--- config.mk ---
export PLATFORM = ihp-sg13g2
export DESIGN_NAME = muldiv_unit
export DESIGN_NICKNAME = d
export VERILOG_FILES = /design/src/rtl/muldiv_unit.sv
export SDC_FILE = /design/constraint.sdc
export NUM_CORES = 1
export LEC_CHECK = 0
export ABC_AREA = 1
export BUFFER_PORTS_ARGS = -buffer_cell sg13g2_buf_1
export CAP_MARGIN = 20
export CORE_MARGIN = 20
export CORE_UTILIZATION = 42
export DETAILED_ROUTE_END_ITERATION = 10
export GPL_ROUTABILITY_DRIVEN = 0
export PLACE_DENSITY_LB_ADDON = 0.05
export SLEW_MARGIN = 20
export SYNTH_ARGS = -nofsm -noshare
export SYNTH_HDL_FRONTEND = slang
export SYNTH_SLANG_ARGS = --single-unit
--- constraint.sdc ---
create_clock -name clk -period 10.55 [get_ports clk]
set_clock_uncertainty 0.2 [all_clocks]
set_input_delay 2.11 -clock clk [delete_from_list [all_inputs] [get_ports clk]]
set_output_delay 2.11 -clock clk [all_outputs]
set_load 0.05 [all_outputs]
--- src/rtl/muldiv_unit.sv ---
// Iterative RV32M multiply/divide unit driving the register-file writeback port.
// Optional macro FAST_MUL_EN: single-cycle multiply in the MUL state (default: 32-step shift-add).
module muldiv_unit #(
    parameter int WORDSIZE = 32
) (
    input  logic                clk,
    input  logic                rst,
    input  logic                start,
    input  logic [2:0]          funct3,
    input  logic [WORDSIZE-1:0] rs1Data,
    input  logic [WORDSIZE-1:0] rs2Data,
    input  logic [4:0]          rdAddr,
    output logic                busy,
    output logic                done,
    output logic                regWrite,
    output logic [4:0]          writeReg,
    output logic [WORDSIZE-1:0] writeData
);
    localparam int unsigned W    = WORDSIZE;
    localparam int unsigned CNTW = $clog2(WORDSIZE);
    localparam logic [CNTW-1:0] LASTSTEP = CNTW'(WORDSIZE - 1);
    localparam logic [W-1:0]    MINNEG   = {1'b1, {(W-1){1'b0}}};

    typedef enum logic [1:0] {IDLE, MUL, DIV, DONE} stateType;

    stateType        state;
    logic [2:0]      op;
    logic [4:0]      rdLatched;
    logic [CNTW-1:0] cnt;
    logic            negFlag;
    logic            remNeg;
    logic [W-1:0]    operand;
    logic [2*W-1:0]  acc;

    logic           aSigned, bSigned, signA, signB, divZero, divOvf, divGe;
    logic [W-1:0]   absA, absB, divRem, quoRes, remRes, result;
    logic [W:0]     remShift;
    logic [2*W-1:0] divNext, mulRes;
`ifdef FAST_MUL_EN
    logic [2*W-1:0] fastProduct;
`else
    logic [W:0]     mulSum;
    logic [2*W-1:0] mulNext;
`endif

    // Operand decode, single datapath steps and final sign fix-up
    always_comb begin
        aSigned  = funct3[2] ? !funct3[0] : (funct3[1:0] != 2'b11);
        bSigned  = aSigned && (funct3 != 3'b010);
        signA    = aSigned && rs1Data[W-1];
        signB    = bSigned && rs2Data[W-1];
        absA     = signA ? -rs1Data : rs1Data;
        absB     = signB ? -rs2Data : rs2Data;
        divZero  = (rs2Data == '0);
        divOvf   = !funct3[0] && (rs1Data == MINNEG) && (rs2Data == '1);

        remShift = {acc[2*W-1:W], acc[W-1]};
        divGe    = (remShift >= {1'b0, operand});
        divRem   = remShift[W-1:0] - operand;
        divNext  = {divGe ? divRem : remShift[W-1:0], acc[W-2:0], divGe};
`ifdef FAST_MUL_EN
        fastProduct = (2*W)'(operand) * (2*W)'(acc[W-1:0]);
`else
        mulSum   = {1'b0, acc[2*W-1:W]} + (acc[0] ? {1'b0, operand} : '0);
        mulNext  = {mulSum, acc[W-1:1]};
`endif

        mulRes   = negFlag ? -acc : acc;
        quoRes   = negFlag ? -acc[W-1:0] : acc[W-1:0];
        remRes   = remNeg ? -acc[2*W-1:W] : acc[2*W-1:W];
        if (op[2])
            result = op[1] ? remRes : quoRes;
        else if (op[1:0] == 2'b00)
            result = mulRes[W-1:0];
        else
            result = mulRes[2*W-1:W];
    end

    // Control FSM; acc holds {hi, lo} of the product, or {remainder, quotient} when dividing
    always_ff @(posedge clk or posedge rst) begin
        if (rst) begin
            state     <= IDLE;
            op        <= '0;
            rdLatched <= '0;
            cnt       <= '0;
            negFlag   <= 1'b0;
            remNeg    <= 1'b0;
            operand   <= '0;
            acc       <= '0;
            busy      <= 1'b0;
            done      <= 1'b0;
            regWrite  <= 1'b0;
            writeReg  <= '0;
            writeData <= '0;
        end else begin
            done     <= 1'b0;
            regWrite <= 1'b0;
            case (state)
                IDLE: begin
                    if (start) begin
                        op        <= funct3;
                        rdLatched <= rdAddr;
                        cnt       <= '0;
                        negFlag   <= signA ^ signB;
                        remNeg    <= signA;
                        busy      <= 1'b1;
                        if (!funct3[2]) begin
                            state   <= MUL;
                            operand <= absA;
                            acc     <= {{W{1'b0}}, absB};
                        end else if (divZero) begin
                            state   <= DONE;
                            negFlag <= 1'b0;
                            remNeg  <= 1'b0;
                            acc     <= {rs1Data, {W{1'b1}}};
                        end else if (divOvf) begin
                            state   <= DONE;
                            negFlag <= 1'b0;
                            remNeg  <= 1'b0;
                            acc     <= {{W{1'b0}}, MINNEG};
                        end else begin
                            state   <= DIV;
                            operand <= absB;
                            acc     <= {{W{1'b0}}, absA};
                        end
                    end
                end
                MUL: begin
`ifdef FAST_MUL_EN
                    acc   <= fastProduct;
                    state <= DONE;
`else
                    acc <= mulNext;
                    cnt <= cnt + 1'b1;
                    if (cnt == LASTSTEP)
                        state <= DONE;
`endif
                end
                DIV: begin
                    acc <= divNext;
                    cnt <= cnt + 1'b1;
                    if (cnt == LASTSTEP)
                        state <= DONE;
                end
                DONE: begin
                    done      <= 1'b1;
                    regWrite  <= (rdLatched != 5'd0);
                    writeReg  <= rdLatched;
                    writeData <= result;
                    busy      <= 1'b0;
                    state     <= IDLE;
                end
                default: state <= IDLE;
            endcase
        end
    end
endmodule

--- ihp-sg13g2_excerpts/config.mk ---
# Some lines of ihp-sg13g2/config.mk
# The design's config.mk overrides what is set with ?=.
export DONT_USE_CELLS += \
sg13g2_lgcp_1 \
sg13g2_sighold \
sg13g2_slgcp_1 \
sg13g2_dfrbp_2
export IO_PLACER_V ?= Metal2
export IO_PLACER_H ?= Metal3
export MIN_ROUTING_LAYER    ?= Metal2
export MAX_ROUTING_LAYER    ?= Metal5
--- ihp-sg13g2_excerpts/tech.lef ---
# Some lines of ihp-sg13g2/lef/sg13g2_tech.lef
LAYER Metal1
  TYPE ROUTING ;
  DIRECTION HORIZONTAL ;
  PITCH 0.42 ;
  WIDTH 0.16 ;
END Metal1
LAYER Metal2
  TYPE ROUTING ;
  DIRECTION VERTICAL ;
  PITCH 0.48 ;
  WIDTH 0.20 ;
END Metal2
LAYER Metal3
  TYPE ROUTING ;
  DIRECTION HORIZONTAL ;
  PITCH 0.42 ;
  WIDTH 0.20 ;
END Metal3
LAYER Metal4
  TYPE ROUTING ;
  DIRECTION VERTICAL ;
  PITCH 0.48 ;
  WIDTH 0.20 ;
END Metal4
LAYER Metal5
  TYPE ROUTING ;
  DIRECTION HORIZONTAL ;
  PITCH 0.42 ;
  WIDTH 0.20 ;
END Metal5
# Some lines of ihp-sg13g2/lef/sg13g2_stdcell.lef
SITE CoreSite
  CLASS CORE ;
  SIZE 0.48 BY 3.78 ;
END CoreSite
--- ihp-sg13g2_excerpts/setRC.tcl ---
# Some lines of ihp-sg13g2/setRC.tcl
# Resistance in kohm and capacitance in pF, per um of wire. Final timing uses extracted values instead.
set_layer_rc -layer Metal2 -resistance 2.53519E-03 -capacitance 1.69121E-04
set_layer_rc -layer Metal3 -resistance 1.54329E-03 -capacitance 1.82832E-04
set_layer_rc -layer Metal4 -resistance 6.31424E-04 -capacitance 1.66454E-04
set_layer_rc -layer Metal5 -resistance 6.84051E-04 -capacitance 8.57431E-05
set_wire_rc -signal -resistance 2.07259E-03 -capacitance 1.73072E-04
set_wire_rc -clock -resistance 2.48603E-03 -capacitance 1.44812E-04
--- ihp-sg13g2_excerpts/cells.lib ---
/* Parts of the Liberty data used for synthesis and timing (excerpt, values as in the source).
   Cells: for some kinds of gate, the type with the most total area after synthesis (run 1). Some
   cells of the worst setup path after layout (run 1) are included. Delay tables are given for some
   arcs of that path. Other cells, attributes and tables are omitted. */
/* ihp-sg13g2/lib/sg13g2_stdcell_typ_1p20V_25C.lib */
library (sg13g2_stdcell_typ_1p20V_25C) {
  delay_model : table_lookup;
  capacitive_load_unit (1,pf);
  leakage_power_unit : "1pW";
  time_unit : "1ns";
  voltage_unit : "1V";
  nom_temperature : 25;
  nom_voltage : 1.2;
  operating_conditions (sg13g2_stdcell_typ_1p20V_25C) {
    process : 1;
    temperature : 25;
    voltage : 1.2;
  }
  lu_table_template (TIMING_DELAY_7x7ds1) {
    variable_1 : input_net_transition;
    variable_2 : total_output_net_capacitance;
  }
  cell (sg13g2_a21oi_1) {
    area : 9.072;
    cell_leakage_power : 114.477;
    pin (Y) {
      direction : "output";
      function : "!((A1*A2)+B1)";
    }
    pin (A1) {
      direction : "input";
      capacitance : 0.00301392;
    }
    pin (A2) {
      direction : "input";
      capacitance : 0.00304949;
    }
    pin (B1) {
      direction : "input";
      capacitance : 0.00287829;
    }
  }
  cell (sg13g2_dfrbpq_1) {
    area : 48.9888;
    cell_leakage_power : 510.516;
    pin (Q) {
      direction : "output";
      function : "IQ";
    }
    pin (CLK) {
      direction : "input";
      capacitance : 0.00276968;
    }
    pin (D) {
      direction : "input";
      capacitance : 0.00141962;
    }
    pin (RESET_B) {
      direction : "input";
      capacitance : 0.00508666;
    }
    ff (IQ,IQN) {
      clear : "RESET_B'";
      clocked_on : "CLK";
      next_state : "D";
    }
  }
  cell (sg13g2_inv_1) {
    area : 5.4432;
    cell_leakage_power : 63.0032;
    pin (Y) {
      direction : "output";
      function : "!(A)";
      timing () {
        related_pin : "A";
        timing_sense : negative_unate;
        timing_type : combinational;
        cell_fall (TIMING_DELAY_7x7ds1) {
          index_1 ("0.0186, 0.0966, 0.174, 0.3294, 0.6408, 1.263, 2.5074");
          index_2 ("0.001, 0.0234, 0.039, 0.0648, 0.108, 0.18, 0.3");
          values ( \
            "0.0198838, 0.0721482, 0.106608, 0.163526, 0.258838, 0.417664, 0.68239", \
            "0.0396842, 0.11785, 0.155482, 0.21366, 0.309006, 0.467732, 0.732414", \
            "0.0504068, 0.151895, 0.196172, 0.259858, 0.357974, 0.517016, 0.781368", \
            "0.0639681, 0.20284, 0.259958, 0.33725, 0.447722, 0.613551, 0.87889", \
            "0.0825663, 0.278092, 0.355484, 0.457674, 0.59548, 0.788178, 1.07181", \
            "0.10692, 0.382434, 0.493138, 0.633677, 0.820791, 1.06594, 1.40599", \
            "0.138582, 0.518518, 0.678865, 0.883179, 1.1421, 1.4823, 1.92415" \
          );
        }
      }
    }
    pin (A) {
      direction : "input";
      capacitance : 0.00286745;
    }
  }
  cell (sg13g2_nand2_1) {
    area : 7.2576;
    cell_leakage_power : 81.2456;
    pin (Y) {
      direction : "output";
      function : "!(A*B)";
    }
    pin (A) {
      direction : "input";
      capacitance : 0.00288593;
    }
    pin (B) {
      direction : "input";
      capacitance : 0.00297812;
    }
  }
  cell (sg13g2_nand2b_2) {
    area : 14.5152;
    pin (Y) {
      direction : "output";
      function : "!(!A_N*B)";
      timing () {
        related_pin : "B";
        timing_sense : negative_unate;
        timing_type : combinational;
        cell_fall (TIMING_DELAY_7x7ds1) {
          index_1 ("0.0186, 0.0966, 0.174, 0.3294, 0.6408, 1.263, 2.5074");
          index_2 ("0.001, 0.0468, 0.078, 0.1296, 0.216, 0.36, 0.6");
          values ( \
            "0.0274965, 0.129096, 0.195818, 0.305778, 0.489816, 0.795967, 1.30659", \
            "0.0485484, 0.170376, 0.237851, 0.348011, 0.532262, 0.838785, 1.34963", \
            "0.0602434, 0.206255, 0.277839, 0.389677, 0.573805, 0.880281, 1.39175", \
            "0.0761152, 0.262702, 0.346226, 0.467526, 0.655995, 0.963397, 1.47363", \
            "0.099079, 0.347005, 0.453088, 0.598841, 0.810331, 1.13004, 1.64208", \
            "0.131598, 0.468002, 0.607383, 0.796731, 1.05601, 1.42521, 1.97253", \
            "0.178514, 0.631787, 0.824381, 1.07649, 1.41881, 1.88333, 2.53376" \
          );
        }
      }
    }
    pin (A_N) {
      direction : "input";
      capacitance : 0.00219968;
    }
    pin (B) {
      direction : "input";
      capacitance : 0.00561566;
    }
  }
  cell (sg13g2_nor3_2) {
    area : 16.3296;
    pin (Y) {
      direction : "output";
      function : "!(A+B+C)";
      timing () {
        related_pin : "C";
        timing_sense : negative_unate;
        timing_type : combinational;
        cell_rise (TIMING_DELAY_7x7ds1) {
          index_1 ("0.0186, 0.0966, 0.174, 0.3294, 0.6408, 1.263, 2.5074");
          index_2 ("0.001, 0.0468, 0.078, 0.1296, 0.216, 0.36, 0.6");
          values ( \
            "0.0462979, 0.253526, 0.390759, 0.617562, 0.997037, 1.62928, 2.68308", \
            "0.0695274, 0.282839, 0.420789, 0.648393, 1.02916, 1.66096, 2.71514", \
            "0.0837911, 0.313448, 0.451341, 0.678827, 1.05892, 1.69223, 2.74592", \
            "0.103388, 0.372808, 0.514885, 0.74282, 1.1224, 1.75539, 2.80949", \
            "0.131708, 0.469908, 0.631673, 0.872589, 1.25616, 1.88833, 2.94145", \
            "0.171893, 0.606864, 0.806901, 1.08925, 1.50625, 2.1514, 3.20189", \
            "0.229713, 0.794729, 1.05377, 1.40776, 1.91268, 2.63493, 3.73142" \
          );
        }
      }
    }
    pin (A) {
      direction : "input";
      capacitance : 0.00575969;
    }
    pin (B) {
      direction : "input";
      capacitance : 0.0057518;
    }
    pin (C) {
      direction : "input";
      capacitance : 0.00557185;
    }
  }
  cell (sg13g2_o21ai_1) {
    area : 9.072;
    cell_leakage_power : 126.64;
    pin (Y) {
      direction : "output";
      function : "!((A1+A2)*B1)";
    }
    pin (A1) {
      direction : "input";
      capacitance : 0.00337155;
    }
    pin (A2) {
      direction : "input";
      capacitance : 0.0033406;
    }
    pin (B1) {
      direction : "input";
      capacitance : 0.00320963;
    }
  }
}
* Use of the excerpt's cells after synthesis (run 1)
** Instances and area
- dfrbpq_1 :: count 153, area 7495.3 µm²
- o21ai_1 :: count 250, area 2268.0 µm²
- a21oi_1 :: count 233, area 2113.8 µm²
- nand2_1 :: count 274, area 1988.6 µm²
- inv_1 :: count 260, area 1415.2 µm²
- nor3_2 :: count 11, area 179.6 µm²
- nand2b_2 :: count 10, area 145.2 µm²
- other types (30) :: count 1113, area 11383.7 µm²
- all cells :: count 2304, area 26989.3 µm²

* Slew, load and delay along the final worst setup path (run 1)
Extracted parasitics: loads include the wires, and delays are computed at the effective capacitance, not at the whole load.
** Start of the path
- Kind :: input to register
- Arrival at the input port :: 2.1100 ns
** Arcs
- buf_1 :: arc A -> X, transitions fall -> fall, wire delay to the input 0.0000 ns, input slew 0.0001 ns, fanout 4, load capacitance 0.0179 pF, cell delay 0.0862 ns, output arrival 2.1962 ns
- nor2_2 :: arc B -> Y, transitions fall -> rise, wire delay to the input 0.0001 ns, input slew 0.0632 ns, fanout 3, load capacitance 0.0153 pF, cell delay 0.0911 ns, output arrival 2.2874 ns
- nand3_1 :: arc A -> Y, transitions rise -> fall, wire delay to the input 0.0003 ns, input slew 0.0838 ns, fanout 2, load capacitance 0.0164 pF, cell delay 0.1654 ns, output arrival 2.4531 ns
- nor2_2 :: arc B -> Y, transitions fall -> rise, wire delay to the input 0.0003 ns, input slew 0.1589 ns, fanout 1, load capacitance 0.0182 pF, cell delay 0.1336 ns, output arrival 2.5870 ns
- inv_2 :: arc A -> Y, transitions rise -> fall, wire delay to the input 0.0005 ns, input slew 0.1130 ns, fanout 3, load capacitance 0.0142 pF, cell delay 0.0616 ns, output arrival 2.6490 ns
- nor3_2 :: arc C -> Y, transitions fall -> rise, wire delay to the input 0.0001 ns, input slew 0.0427 ns, fanout 3, load capacitance 0.0140 pF, cell delay 0.1126 ns, output arrival 2.7617 ns
- nand3b_1 :: arc B -> Y, transitions rise -> fall, wire delay to the input 0.0002 ns, input slew 0.1222 ns, fanout 3, load capacitance 0.0137 pF, cell delay 0.1716 ns, output arrival 2.9335 ns
- nor3_2 :: arc C -> Y, transitions fall -> rise, wire delay to the input 0.0001 ns, input slew 0.1422 ns, fanout 2, load capacitance 0.0078 pF, cell delay 0.1109 ns, output arrival 3.0446 ns
- inv_1 :: arc A -> Y, transitions rise -> fall, wire delay to the input 0.0001 ns, input slew 0.1002 ns, fanout 1, load capacitance 0.0060 pF, cell delay 0.0578 ns, output arrival 3.1024 ns
- nor2_2 :: arc B -> Y, transitions fall -> rise, wire delay to the input 0.0000 ns, input slew 0.0385 ns, fanout 2, load capacitance 0.0114 pF, cell delay 0.0695 ns, output arrival 3.1720 ns
- nand2b_2 :: arc B -> Y, transitions rise -> fall, wire delay to the input 0.0001 ns, input slew 0.0660 ns, fanout 2, load capacitance 0.0105 pF, cell delay 0.0640 ns, output arrival 3.2360 ns
- nor2_2 :: arc B -> Y, transitions fall -> rise, wire delay to the input 0.0001 ns, input slew 0.0500 ns, fanout 2, load capacitance 0.0094 pF, cell delay 0.0667 ns, output arrival 3.3028 ns
- (+15 left out)
- nor3_2 :: arc C -> Y, transitions fall -> rise, wire delay to the input 0.0000 ns, input slew 0.0270 ns, fanout 2, load capacitance 0.0124 pF, cell delay 0.1003 ns, output arrival 4.4110 ns
- nand2b_2 :: arc B -> Y, transitions rise -> fall, wire delay to the input 0.0001 ns, input slew 0.1117 ns, fanout 2, load capacitance 0.0098 pF, cell delay 0.0751 ns, output arrival 4.4863 ns
- nor2_2 :: arc B -> Y, transitions fall -> rise, wire delay to the input 0.0000 ns, input slew 0.0553 ns, fanout 2, load capacitance 0.0103 pF, cell delay 0.0716 ns, output arrival 4.5579 ns
- nand2b_2 :: arc B -> Y, transitions rise -> fall, wire delay to the input 0.0001 ns, input slew 0.0634 ns, fanout 2, load capacitance 0.0100 pF, cell delay 0.0618 ns, output arrival 4.6198 ns
- nor2_2 :: arc B -> Y, transitions fall -> rise, wire delay to the input 0.0000 ns, input slew 0.0481 ns, fanout 2, load capacitance 0.0113 pF, cell delay 0.0724 ns, output arrival 4.6922 ns
- nand2_2 :: arc A -> Y, transitions rise -> fall, wire delay to the input 0.0001 ns, input slew 0.0661 ns, fanout 4, load capacitance 0.0185 pF, cell delay 0.0836 ns, output arrival 4.7760 ns
- nand3_1 :: arc B -> Y, transitions fall -> rise, wire delay to the input 0.0002 ns, input slew 0.0713 ns, fanout 8, load capacitance 0.0435 pF, cell delay 0.1783 ns, output arrival 4.9544 ns
- nand2b_2 :: arc B -> Y, transitions rise -> fall, wire delay to the input 0.0012 ns, input slew 0.1971 ns, fanout 5, load capacitance 0.0207 pF, cell delay 0.1280 ns, output arrival 5.0836 ns
- buf_1 :: arc A -> X, transitions fall -> fall, wire delay to the input 0.0000 ns, input slew 0.1001 ns, fanout 8, load capacitance 0.0384 pF, cell delay 0.1762 ns, output arrival 5.2599 ns
- buf_1 :: arc A -> X, transitions fall -> fall, wire delay to the input 0.0008 ns, input slew 0.1244 ns, fanout 5, load capacitance 0.0232 pF, cell delay 0.1489 ns, output arrival 5.4097 ns
- buf_1 :: arc A -> X, transitions fall -> fall, wire delay to the input 0.0006 ns, input slew 0.0793 ns, fanout 8, load capacitance 0.0333 pF, cell delay 0.1564 ns, output arrival 5.5666 ns
- o21ai_1 :: arc A2 -> Y, transitions fall -> rise, wire delay to the input 0.0005 ns, input slew 0.1088 ns, fanout 1, load capacitance 0.0028 pF, cell delay 0.1045 ns, output arrival 5.6716 ns
** End of the path
- Data arrival time :: 5.6716 ns
- Required time :: 10.5991 ns
- Path slack :: 4.9276 ns

==> out/qor.txt, run 1 <==
Max stage delay on crit path -> 0.18 ns
Vias -> 16181
Startpoint types -> primary input
Violated checks -> max-fanout violations
Number of diodes -> 0
Crit path setup slack, layout -> 4.93 ns
Max-cap violation count -> 0
Initial antenna violation count -> 0
Post-Syn Instances -> 2304
R2R cell count -> 40
Worst Tran Pin Value -> 0.549 ns
Post-route insts no fill -> 2459
Maximum vdd ir drop -> 3.95 mV
Placed cell count -> 2403
Gate power share -> 54.0%
Power per cell area -> 160 nW/um^2
Cts repair resizes -> 0
Period minus WS final -> 5.62 ns
Initial Utilization -> 42.8%
Crit-path most repeated cell -> nor2_2
Cell internal pwr -> 2.48 mW
Cell area after synthesis -> 27000 um^2
Period utilization -> 53.3%
Largest net degree at the start of global routing -> 17
P_leak -> 2230 nW
Tap cells -> 0
Pre-antenna DRT Iters -> 4
Post-cts hold buffer count -> 0
Total CTS buffers -> 49
Flops & latches, synth -> 153
Worst hold slack -> 0.0841 ns
Setup Fix Bufs, Post-CTS -> 0
I/O pin total -> 115
Drt wl/cell -> 32.0 um
Highest-count cells in the layout ignoring fill and taps -> buf_1, nand2_1, inv_1
Port Buffers -> 114
Worst hold path class -> register to register
Critical path arrival -> 5.67 ns
Crit Path Max Fanout -> 8
Commonest non-fill, non-tap cell in the layout -> buf_1
DR iter-0 viols -> 1026
Net Sw Frac -> 45.8%
Area Growth Syn to Fin -> 6.33%
Worst setup path class -> primary input to register
Skew-Pair Late Insertion Delay -> 0.39 ns
Clk buf depth -> 3
Final instance area -> 28700 um^2
Setup TNS -> 0 ns
First-pass GRT wire length -> 117 mm
Reg power frac -> 31.3%
Hold Path Depth -> 2
Levels on crit path -> 39
Final #Nets -> 2529
Number of global-route vias before repair -> 16167
Row count -> 66
RSZ-0062 raised after global routing -> false
Die footprint -> 86100 um^2
Tot GR Track Use -> 11.9%
Detailed Route WL -> 78.7 mm
Drc violations -> 0
Core ar. -> 63100 um^2
CTS tree -> built
Switch Pwr -> 2.10 mW
CP bufs+invs -> 12
CP required -> 10.60 ns
Seq/Total Area, Yosys -> 27.8%
Root Driver -> buf_8
CTS Sinks -> 153
Via density -> 6.58
CP endpoint kind -> register
Status -> finished, violations left
CTS clk-pin slew, worst paths -> 0.03 ns
Syn nets -> 2379
Final setup viols -> 0
Hold Vio Cnt, Final -> 0
Syn. warnings -> 1
Chip height -> 294 um
Per-instance average area after synthesis -> 11.7 um^2
Fmax -> 178 MHz
DP Area -> 27200 um^2
Hpwl dp -> 65.7 mm
Fill cells -> 4138
GRT overflow -> 0
CP max stage cell -> nand3_1
Slew Limit Fails -> 0
Number of nets still failing antenna checks after routing -> 0
Relative slew margins -> 78.1%
Clk pwr share -> 14.7%
Die W -> 294 um
Synth unique cells -> 37
Pins over their fanout limit -> 1
Fraction of layout cells with a size suffix above 1 -> 5.77%
Pre-CTS setup slack -> 4.59 ns
H-tree levels -> 5
CP delay by family, top -> simple AND/OR/NAND/NOR gates
layer usage:
metal   part of all wire, %  global-route usage [%]  wire [um]  up-vias
Metal2                   45                    25.6      35200     7513
Metal3                   50                    22.0      39700      497
Metal5                 0.35                  0.0842        275        -
Metal1                    -                       -          -     8154
Metal4                  4.6                   0.360       3600       17
flip-flops by register name, summed over array words and instances (netlist names), 2 cells and up:
register,flops
cnt,5
writeReg,5
writeData,32
state,2
operand,32
op,3
acc,64
rdLatched,5
worst register-to-register path, delay by kind of cell, from the launching register on:
kind	cells	stage delay [ns]
buf+inv	4	0.85
compound gates	3	0.25
flops	1	0.32
simple gates	33	2.64
power by group through the flow:
stage / Combinational (mW) / Clock, mW / Sequential [mW]
floorplan: 1.87 / 0 / 1.39
global placement: 2.41 / 0 / 1.43
detailed placement: 2.43 / 0 / 1.44
CTS: 2.45 / 0.678 / 1.43
global route: 2.75 / 0.709 / 1.46
finish: 2.48 / 0.673 / 1.43
Yosys cell counts:
cell type    n  area share (%)
nand2b_2    10            0.54
nor2b_2      1           0.047
nor4_1       9            0.36
or2_1        3            0.10
inv_1      260             5.2
nand4_1     13            0.52
nand3_1    155             5.2
mux2_1       1           0.067
a221oi_1    64             3.4
and3_1       2           0.094
or3_1        1           0.047
o21ai_1    250             8.4
nor3_1      74             2.5
a21o_1      17            0.80
and2_1       8            0.27
nor2_1     188             5.1
buf_1      140             3.8
dfrbpq_1   153              28
nor2_2      24            0.97
nand2b_1    54             1.8
xor2_1      23             1.2
buf_4       27             1.5
nor4_2       1           0.081
a22oi_1     93             3.7
inv_4        3            0.12
xnor2_1     94             5.1
inv_8        1           0.067
a21oi_2      4            0.22
nor3_2      11            0.67
nand2_1    274             7.4
buf_2       17            0.57
nand3b_1    14            0.66
buf_8       20             1.7
a21oi_1    233             7.8
nand2_2     26             1.0
inv_2       12            0.32
nor2b_1     24            0.81
path summary, 6_finish.rpt:
path / from / slack, ns / to
setup / recovery: rs2Data[0] / 4.93 / operand[5]$_DFFE_PP0P_
hold / removal: writeData[0]$_DFFE_PP0P_ / 0.08 / writeData[0]$_DFFE_PP0P_
setup reg to reg: acc[31]$_DFFE_PP0P_ / 6.18 / acc[41]$_DFFE_PP0P_
hold reg to reg: writeData[0]$_DFFE_PP0P_ / 0.08 / writeData[0]$_DFFE_PP0P_
max in group asynchronous: rst / 6.74 / acc[36]$_DFFE_PP0P_
min in group asynchronous: rst / 1.84 / done$_DFF_PP0_
final cells by class:
| cell class | instances | area [um^2] | share of cell area [%] |
|---|---|---|---|
| multi-input combinational | 1671 | 15900 | 55.4 |
| sequential | 153 | 7500 | 26.1 |
| timing repair buffer | 303 | 2200 | 7.66 |
| inverter | 276 | 1550 | 5.41 |
| clock buffer | 49 | 1500 | 5.24 |
| clock inverter | 7 | 38.1 | 0.133 |
through the flow:
step | utilization, % | power, mW
finish | 45.5 | 4.58
global route | 45.5 | 4.92
CTS | 45.5 | 4.55
detailed placement | 43.0 | 3.87
global placement | 43.0 | 3.85
floorplan | - | 3.26
cells by family (layout without fill, tap and decap cells):
logic type             after synthesis  count (layout)  synth area share, %
multiplexers                         1               1               0.0672
buffers and inverters              480             635                 13.3
AO/OA/AOI/OAI                      661             661                 24.4
XOR/XNOR                           117             117                 6.29
AND/OR/NAND/NOR                    892             892                 28.1
flip-flops                         153             153                 27.8
(Power assumes the default switching activity.)
==> inputs of run 2 (changes only) <==
Clock period 10.55 ns to 5.6 ns, I/O delays scaled along.
==> run 2 against run 1 <==
Net effect: the flow still finishes with violations (max-fanout violations); sequential power up 89%; hold slack about the same; design area is essentially flat; combinational power increased by 88%; cell count is essentially flat; sequential cell count unchanged; power up 88%; register-to-register slack got worse by 4.9 ns; routed wire length shrank 0.47%; critical endpoint is now operand[9]$_DFFE_PP0P_; largest cell class unchanged; highest routed layer unchanged.
==> out/qor.txt, run 2 (same netlist as run 1, synthesis figures left out) <==
Fmax -> 216 MHz
GRT overflow -> 0 (unchanged)
Post-cts hold buffer count -> 0 (unchanged)
Clk buf depth -> 3 (unchanged)
First-pass GRT wire length -> 116 mm (-0.65%)
Drt wl/cell -> 31.9 um (-0.43%)
Hold Path Depth -> 2 (unchanged)
Hold Vio Cnt, Final -> 0 (unchanged)
Number of nets still failing antenna checks after routing -> 0 (unchanged)
Crit path from -> rs2Data[0]
Number of diodes -> 0 (unchanged)
Largest net degree at the start of global routing -> 17 (unchanged)
Cts repair resizes -> 0 (unchanged)
Crit path setup slack, layout -> 0.973 ns (-3.96 ns)
H-tree levels -> 5 (unchanged)
Root Driver -> buf_8
Period utilization -> 82.6%
RSZ-0062 raised after global routing -> false
Commonest non-fill, non-tap cell in the layout -> buf_1
Reg power frac -> 31.3% (about the same)
Sequential cell area -> 7500 um^2 (unchanged)
P_leak -> 2240 nW (+0.44%)
Vias -> 16122 (-0.36%)
Worst Tran Pin Value -> 0.566 ns (+0.0164 ns)
Max-cap violation count -> 0 (unchanged)
Switch Pwr -> 3.94 mW (+88%)
Die footprint -> 86100 um^2 (unchanged)
CTS tree -> built
DR iter-0 viols -> 971 (-5.4%)
Port Buffers -> 114 (unchanged)
CTS clk-pin slew, worst paths -> 0.03 ns (about the same)
Critical path arrival -> 4.67 ns (-1.00 ns)
Setup TNS -> 0 ns (unchanged)
Final instance area -> 28700 um^2 (about the same)
Pins over their fanout limit -> 1 (unchanged)
Max stage delay on crit path -> 0.23 ns (+0.05 ns)
Most flops, register -> acc
Net Sw Frac -> 45.7% (-0.067 points)
Hold EP -> writeData[20]$_DFFE_PP0P_
DP Area -> 27200 um^2 (about the same)
Fill cells -> 4090 (-1.2%)
Hpwl dp -> 65.6 mm (-0.25%)
Cell internal pwr -> 4.68 mW (+88%)
Worst hold slack -> 0.0839 ns (-0.000245 ns)
Row count -> 66 (unchanged)
CP max stage cell -> nand3_1
CP required -> 5.64 ns (-4.96 ns)
CTS Sinks -> 153 (unchanged)
Drc violations -> 0 (unchanged)
Highest-count cells in the layout ignoring fill and taps -> buf_1, nand2_1, inv_1
Total CTS buffers -> 49 (unchanged)
Violated checks -> max-fanout violations
Regs by FF count -> acc: 64 flops, operand: 32 flops, writeData: 32 flops
Worst R2R Start -> acc[31]$_DFFE_PP0P_
I/O pin total -> 115 (unchanged)
Fraction of layout cells with a size suffix above 1 -> 5.82% (+0.043 points)
Worst setup path class -> primary input to register
Pre-antenna DRT Iters -> 5 (+1)
Crit Path Max Fanout -> 8 (unchanged)
Crit-path most repeated cell -> nor2_2
Core ar. -> 63100 um^2 (unchanged)
Tot GR Track Use -> 11.9% (-0.096 points)
Final #Nets -> 2528 (-0.040%)
Power per cell area -> 300 nW/um^2 (+88%)
Final setup viols -> 0 (unchanged)
Total power -> 8.62 mW (+88%)
Gate power share -> 54.1% (about the same)
Status -> finished, violations left
Slew Limit Fails -> 0 (unchanged)
R2R cell count -> 40 (unchanged)
Maximum vdd ir drop -> 9.03 mV (+130%)
Startpoint types -> primary input
Number of flip-flops in the largest register -> 64 (unchanged)
Tap cells -> 0 (unchanged)
Detailed Route WL -> 78.4 mm (-0.47%)
R2R Setup Slk -> 1.25 ns (-4.93 ns)
Via density -> 6.56 (-0.32%)
Multi-input logic area -> 15900 um^2 (unchanged)
Worst hold path class -> register to register
Chip height -> 294 um (unchanged)
Area Growth Syn to Fin -> 6.30% (about the same)
Die W -> 294 um (unchanged)
CP endpoint kind -> register
Setup Fix Bufs, Post-CTS -> 0 (unchanged)
Hold Path Origin -> writeData[20]$_DFFE_PP0P_
Skew-Pair Late Insertion Delay -> 0.38 ns (about the same)
Pre-CTS setup slack -> 0.609 ns (-3.98 ns)
Initial Utilization -> 42.8% (unchanged)
Clk pwr share -> 14.6% (about the same)
Relative slew margins -> 77.4% (-0.66 points)
Worst r2r dst -> acc[39]$_DFFE_PP0P_
Period minus WS final -> 4.63 ns
Number of global-route vias before repair -> 16114 (-0.33%)
Initial antenna violation count -> 0 (unchanged)
[run 2: cell count changes in the layout (fill, tap and decap cells not counted)]
cell   before  now
buf_1     303  301
buf_2       0    1
[run 2: worst max path at each step]
stage / end / slack (ns)
2_1_floorplan: operand[0]$_DFFE_PP0P_ / 1.44
3_3_place_gp: operand[12]$_DFFE_PP0P_ / 0.72
5_1_grt: operand[9]$_DFFE_PP0P_ / 0.59
3_5_place_dp: operand[9]$_DFFE_PP0P_ / 0.61
6_report: operand[9]$_DFFE_PP0P_ / 0.97
4_1_cts: operand[9]$_DFFE_PP0P_ / 1.01
[run 2: stage by stage]
step           cells  utilization, %
6_report        2458            45.5
5_1_grt         2458            45.5
3_5_place_dp    2402            43.0
4_1_cts         2458            45.5
2_1_floorplan   2304               -
3_3_place_gp    2402            43.0
[run 2: layout make-up]
| cell class | instances | share of cell area, % |
|---|---|---|
| Multi-Input combinational cell | 1671 | 55.4 |
| Clock buffer | 49 | 5.24 |
| Inverter | 276 | 5.41 |
| Clock inverter | 7 | 0.133 |
| Timing Repair Buffer | 302 | 7.64 |
| Sequential cell | 153 | 26.1 |
[run 2: critical path: cells and delay by family]
family,cells,cell delay [ns]
buf+inv,11,0.84
compound gates,1,0.11
simple gates,26,2.57
[run 2: power groups by stage]
stage	Sequential (mW)	Combinational (mW)	Clock, mW
2_1_floorplan	2.63	3.52	0
6_report	2.70	4.66	1.26
3_5_place_dp	2.70	4.59	0
4_1_cts	2.69	4.60	1.27
5_1_grt	2.75	5.17	1.32
3_3_place_gp	2.70	4.55	0
[run 2: per-layer routing]
metal   routed length [um]  up-vias  track usage [%]
Metal1                   -     8139                -
Metal2               34300     7473             25.1
Metal3               40300      506             22.0
Metal4                3720        4            0.525
Metal5                  20        -                0
==> inputs of run 3 (changes only) <==
Clock period 5.6 ns to 4.4 ns, I/O delays scaled along.
==> run 3 against run 2 <==
Net effect: the run still ends with max-fanout violations unresolved; via count grew 0.21%; cell count up 0.57%; critical path depth grew 1; hold slack better by 0.0012 ns.
==> out/qor.txt, run 3 (same netlist as run 1, synthesis figures left out) <==
Crit-path most repeated cell -> nor2_2
P_leak -> 2220 nW (-1.1%)
First-pass GRT wire length -> 115 mm (-1.1%)
Period minus WS final -> 4.07 ns
H-tree levels -> 5 (unchanged)
Total CTS buffers -> 49 (unchanged)
Post-cts hold buffer count -> 0 (unchanged)
Hold Vio Cnt, Final -> 0 (unchanged)
Max stage delay on crit path -> 0.17 ns (-0.06 ns)
Maximum vdd ir drop -> 8.27 mV (-8.4%)
Setup Fix Bufs, Post-CTS -> 0 (unchanged)
Number of global-route vias before repair -> 15986 (-0.79%)
Critical path arrival -> 4.11 ns (-0.56 ns)
Via density -> 6.54 (-0.36%)
I/O pin total -> 115 (unchanged)
CP max stage cell -> buf_1
Die footprint -> 86100 um^2 (unchanged)
Worst setup path class -> primary input to register
Initial Utilization -> 42.8% (unchanged)
Most flops, register -> acc
DP Area -> 27400 um^2 (+0.94%)
Fraction of layout cells with a size suffix above 1 -> 6.63% (+0.82 points)
CTS clk-pin slew, worst paths -> 0.03 ns (about the same)
Die W -> 294 um (unchanged)
Total power -> 11.0 mW (+27%)
R2R Setup Slk -> 0.39 ns (-0.86 ns)
Tap cells -> 0 (unchanged)
Slew Limit Fails -> 0 (unchanged)
Final setup viols -> 0 (unchanged)
Row count -> 66 (unchanged)
DR iter-0 viols -> 1031 (+6.2%)
Worst hold path class -> register to register
Regs by FF count -> acc: 64 flops, operand: 32 flops, writeData: 32 flops
Pre-CTS setup slack -> -0.0136 ns (-0.622 ns)
RSZ-0062 raised after global routing -> false
Worst setup path endpoint -> acc[23]$_DFFE_PP0P_
Core ar. -> 63100 um^2 (unchanged)
Fmax -> 246 MHz
CP required -> 4.45 ns (-1.19 ns)
Clk buf depth -> 3 (unchanged)
Max-cap violation count -> 0 (unchanged)
Final #Nets -> 2542 (+0.55%)
Area Growth Syn to Fin -> 7.26%
Initial antenna violation count -> 0 (unchanged)
Number of flip-flops in the largest register -> 64 (unchanged)
Crit path from -> rs2Data[1]
Pins over their fanout limit -> 1 (unchanged)
CTS Sinks -> 153 (unchanged)
Relative slew margins -> 76.4% (-1.0 points)
Hpwl dp -> 64.4 mm (-1.8%)
Global-route Metal3 utilization -> 21.4% (-0.63 points)
Vias -> 16156 (+0.21%)
Detailed Route WL -> 77.6 mm (-0.97%)
Metal2 usage -> 25.6% (+0.45 points)
Status -> finished, violations left
Fill cells -> 4129 (+0.95%)
Metal4 Usage GRT -> 0.365% (-0.16 points)
CTS tree -> built
Drc violations -> 0 (unchanged)
Crit Path Max Fanout -> 8 (unchanged)
Number of diodes -> 0 (unchanged)
Cts repair resizes -> 0 (unchanged)
GRT overflow -> 0 (unchanged)
Port Buffers -> 114 (unchanged)
Levels on crit path -> 39 (+2.6%)
CP delay by family, top -> simple AND/OR/NAND/NOR gates
Number of nets still failing antenna checks after routing -> 0 (unchanged)
Highest-count cells in the layout ignoring fill and taps -> buf_1, nand2_1, inv_1
GRT Max-Usage Layer -> Metal2
CP endpoint kind -> register
Worst r2r dst -> acc[61]$_DFFE_PP0P_
Largest net degree at the start of global routing -> 17 (unchanged)
Power per cell area -> 379 nW/um^2 (+26%)
Crit path setup slack, layout -> 0.334 ns (-0.638 ns)
Chip height -> 294 um (unchanged)
Tot GR Track Use -> 11.7% (-0.10 points)
Root Driver -> buf_8
Startpoint types -> primary input
Drt wl/cell -> 31.4 um (-1.5%)
Worst Tran Pin Value -> 0.592 ns (+0.0262 ns)
Skew-Pair Late Insertion Delay -> 0.39 ns (about the same)
R2R cell count -> 34 (-15%)
Commonest non-fill, non-tap cell in the layout -> buf_1
Period utilization -> 92.4%
Final instance area -> 29000 um^2 (+0.90%)
CP bufs+invs -> 12 (+1)
Worst R2R Start -> acc[0]$_DFFE_PP0P_
Violated checks -> max-fanout violations
Pre-antenna DRT Iters -> 5 (unchanged)
## run 3: cell count changes in the layout (fill, tap and decap cells not counted)
cell,previous run,this run
buf_2,1,8
buf_1,301,295
nand2_2,26,27
buf_8,33,38
nand2_1,274,273
buf_4,0,8
## run 3: final cells by class
cell class | instances | area, um^2 | area share, %
Clock inverter | 7 | 38.1 | 0.132
Inverter | 276 | 1550 | 5.36
Multi-Input combinational cell | 1671 | 15900 | 55.0
Timing Repair Buffer | 316 | 2450 | 8.45
Clock buffer | 49 | 1500 | 5.20
Sequential cell | 153 | 7500 | 25.9
## run 3: how the worst min path moves through the flow
stage | start | endpoint | slack [ns] | cells after the start
4_1_cts | writeData[20]$_DFFE_PP0P_ | writeData[20]$_DFFE_PP0P_ | 0.09 | 2
6_report | writeData[20]$_DFFE_PP0P_ | writeData[20]$_DFFE_PP0P_ | 0.09 | 2
2_1_floorplan | cnt[4]$_DFFE_PP0P_ | cnt[4]$_DFFE_PP0P_ | 0.07 | 2
5_1_grt | writeData[20]$_DFFE_PP0P_ | writeData[20]$_DFFE_PP0P_ | 0.1 | 2
3_5_place_dp | writeData[20]$_DFFE_PP0P_ | writeData[20]$_DFFE_PP0P_ | 0.08 | 2
3_3_place_gp | writeReg[1]$_DFFE_PP0P_ | writeReg[1]$_DFFE_PP0P_ | 0.08 | 2
## run 3: per-stage QoR
step	setup TNS, ns	hold WS, ns	cells	util, %
6_report	0	0.0851	2472	45.9
5_1_grt	0	0.0969	2472	45.9
4_1_cts	0	0.0884	2472	45.9
3_5_place_dp	-0.0373	0.0803	2416	43.4
3_3_place_gp	0	0.0776	2416	43.4
2_1_floorplan	0	0.0671	2304	-
## run 3: layer usage
metal / share of wire [%] / wire length (um)
Metal2: 45 / 35000
Metal3: 50 / 39000
Metal4: 4.5 / 3470
Metal5: 0.16 / 127
## run 3: where the power goes
part | switching (mW) | internal (mW)
Combinational | 3.94 | 2.02
Sequential | 0.512 | 2.89
Clock | 0.533 | 1.08
Total | 4.98 | 6.00
## run 3: worst min-delay path, delay by kind of cell (launching register included)
family           cells  cell delay [ns]
flip-flops           1             0.17
AND/OR/NAND/NOR      1             0.04
AO/OA/AOI/OAI        1             0.04
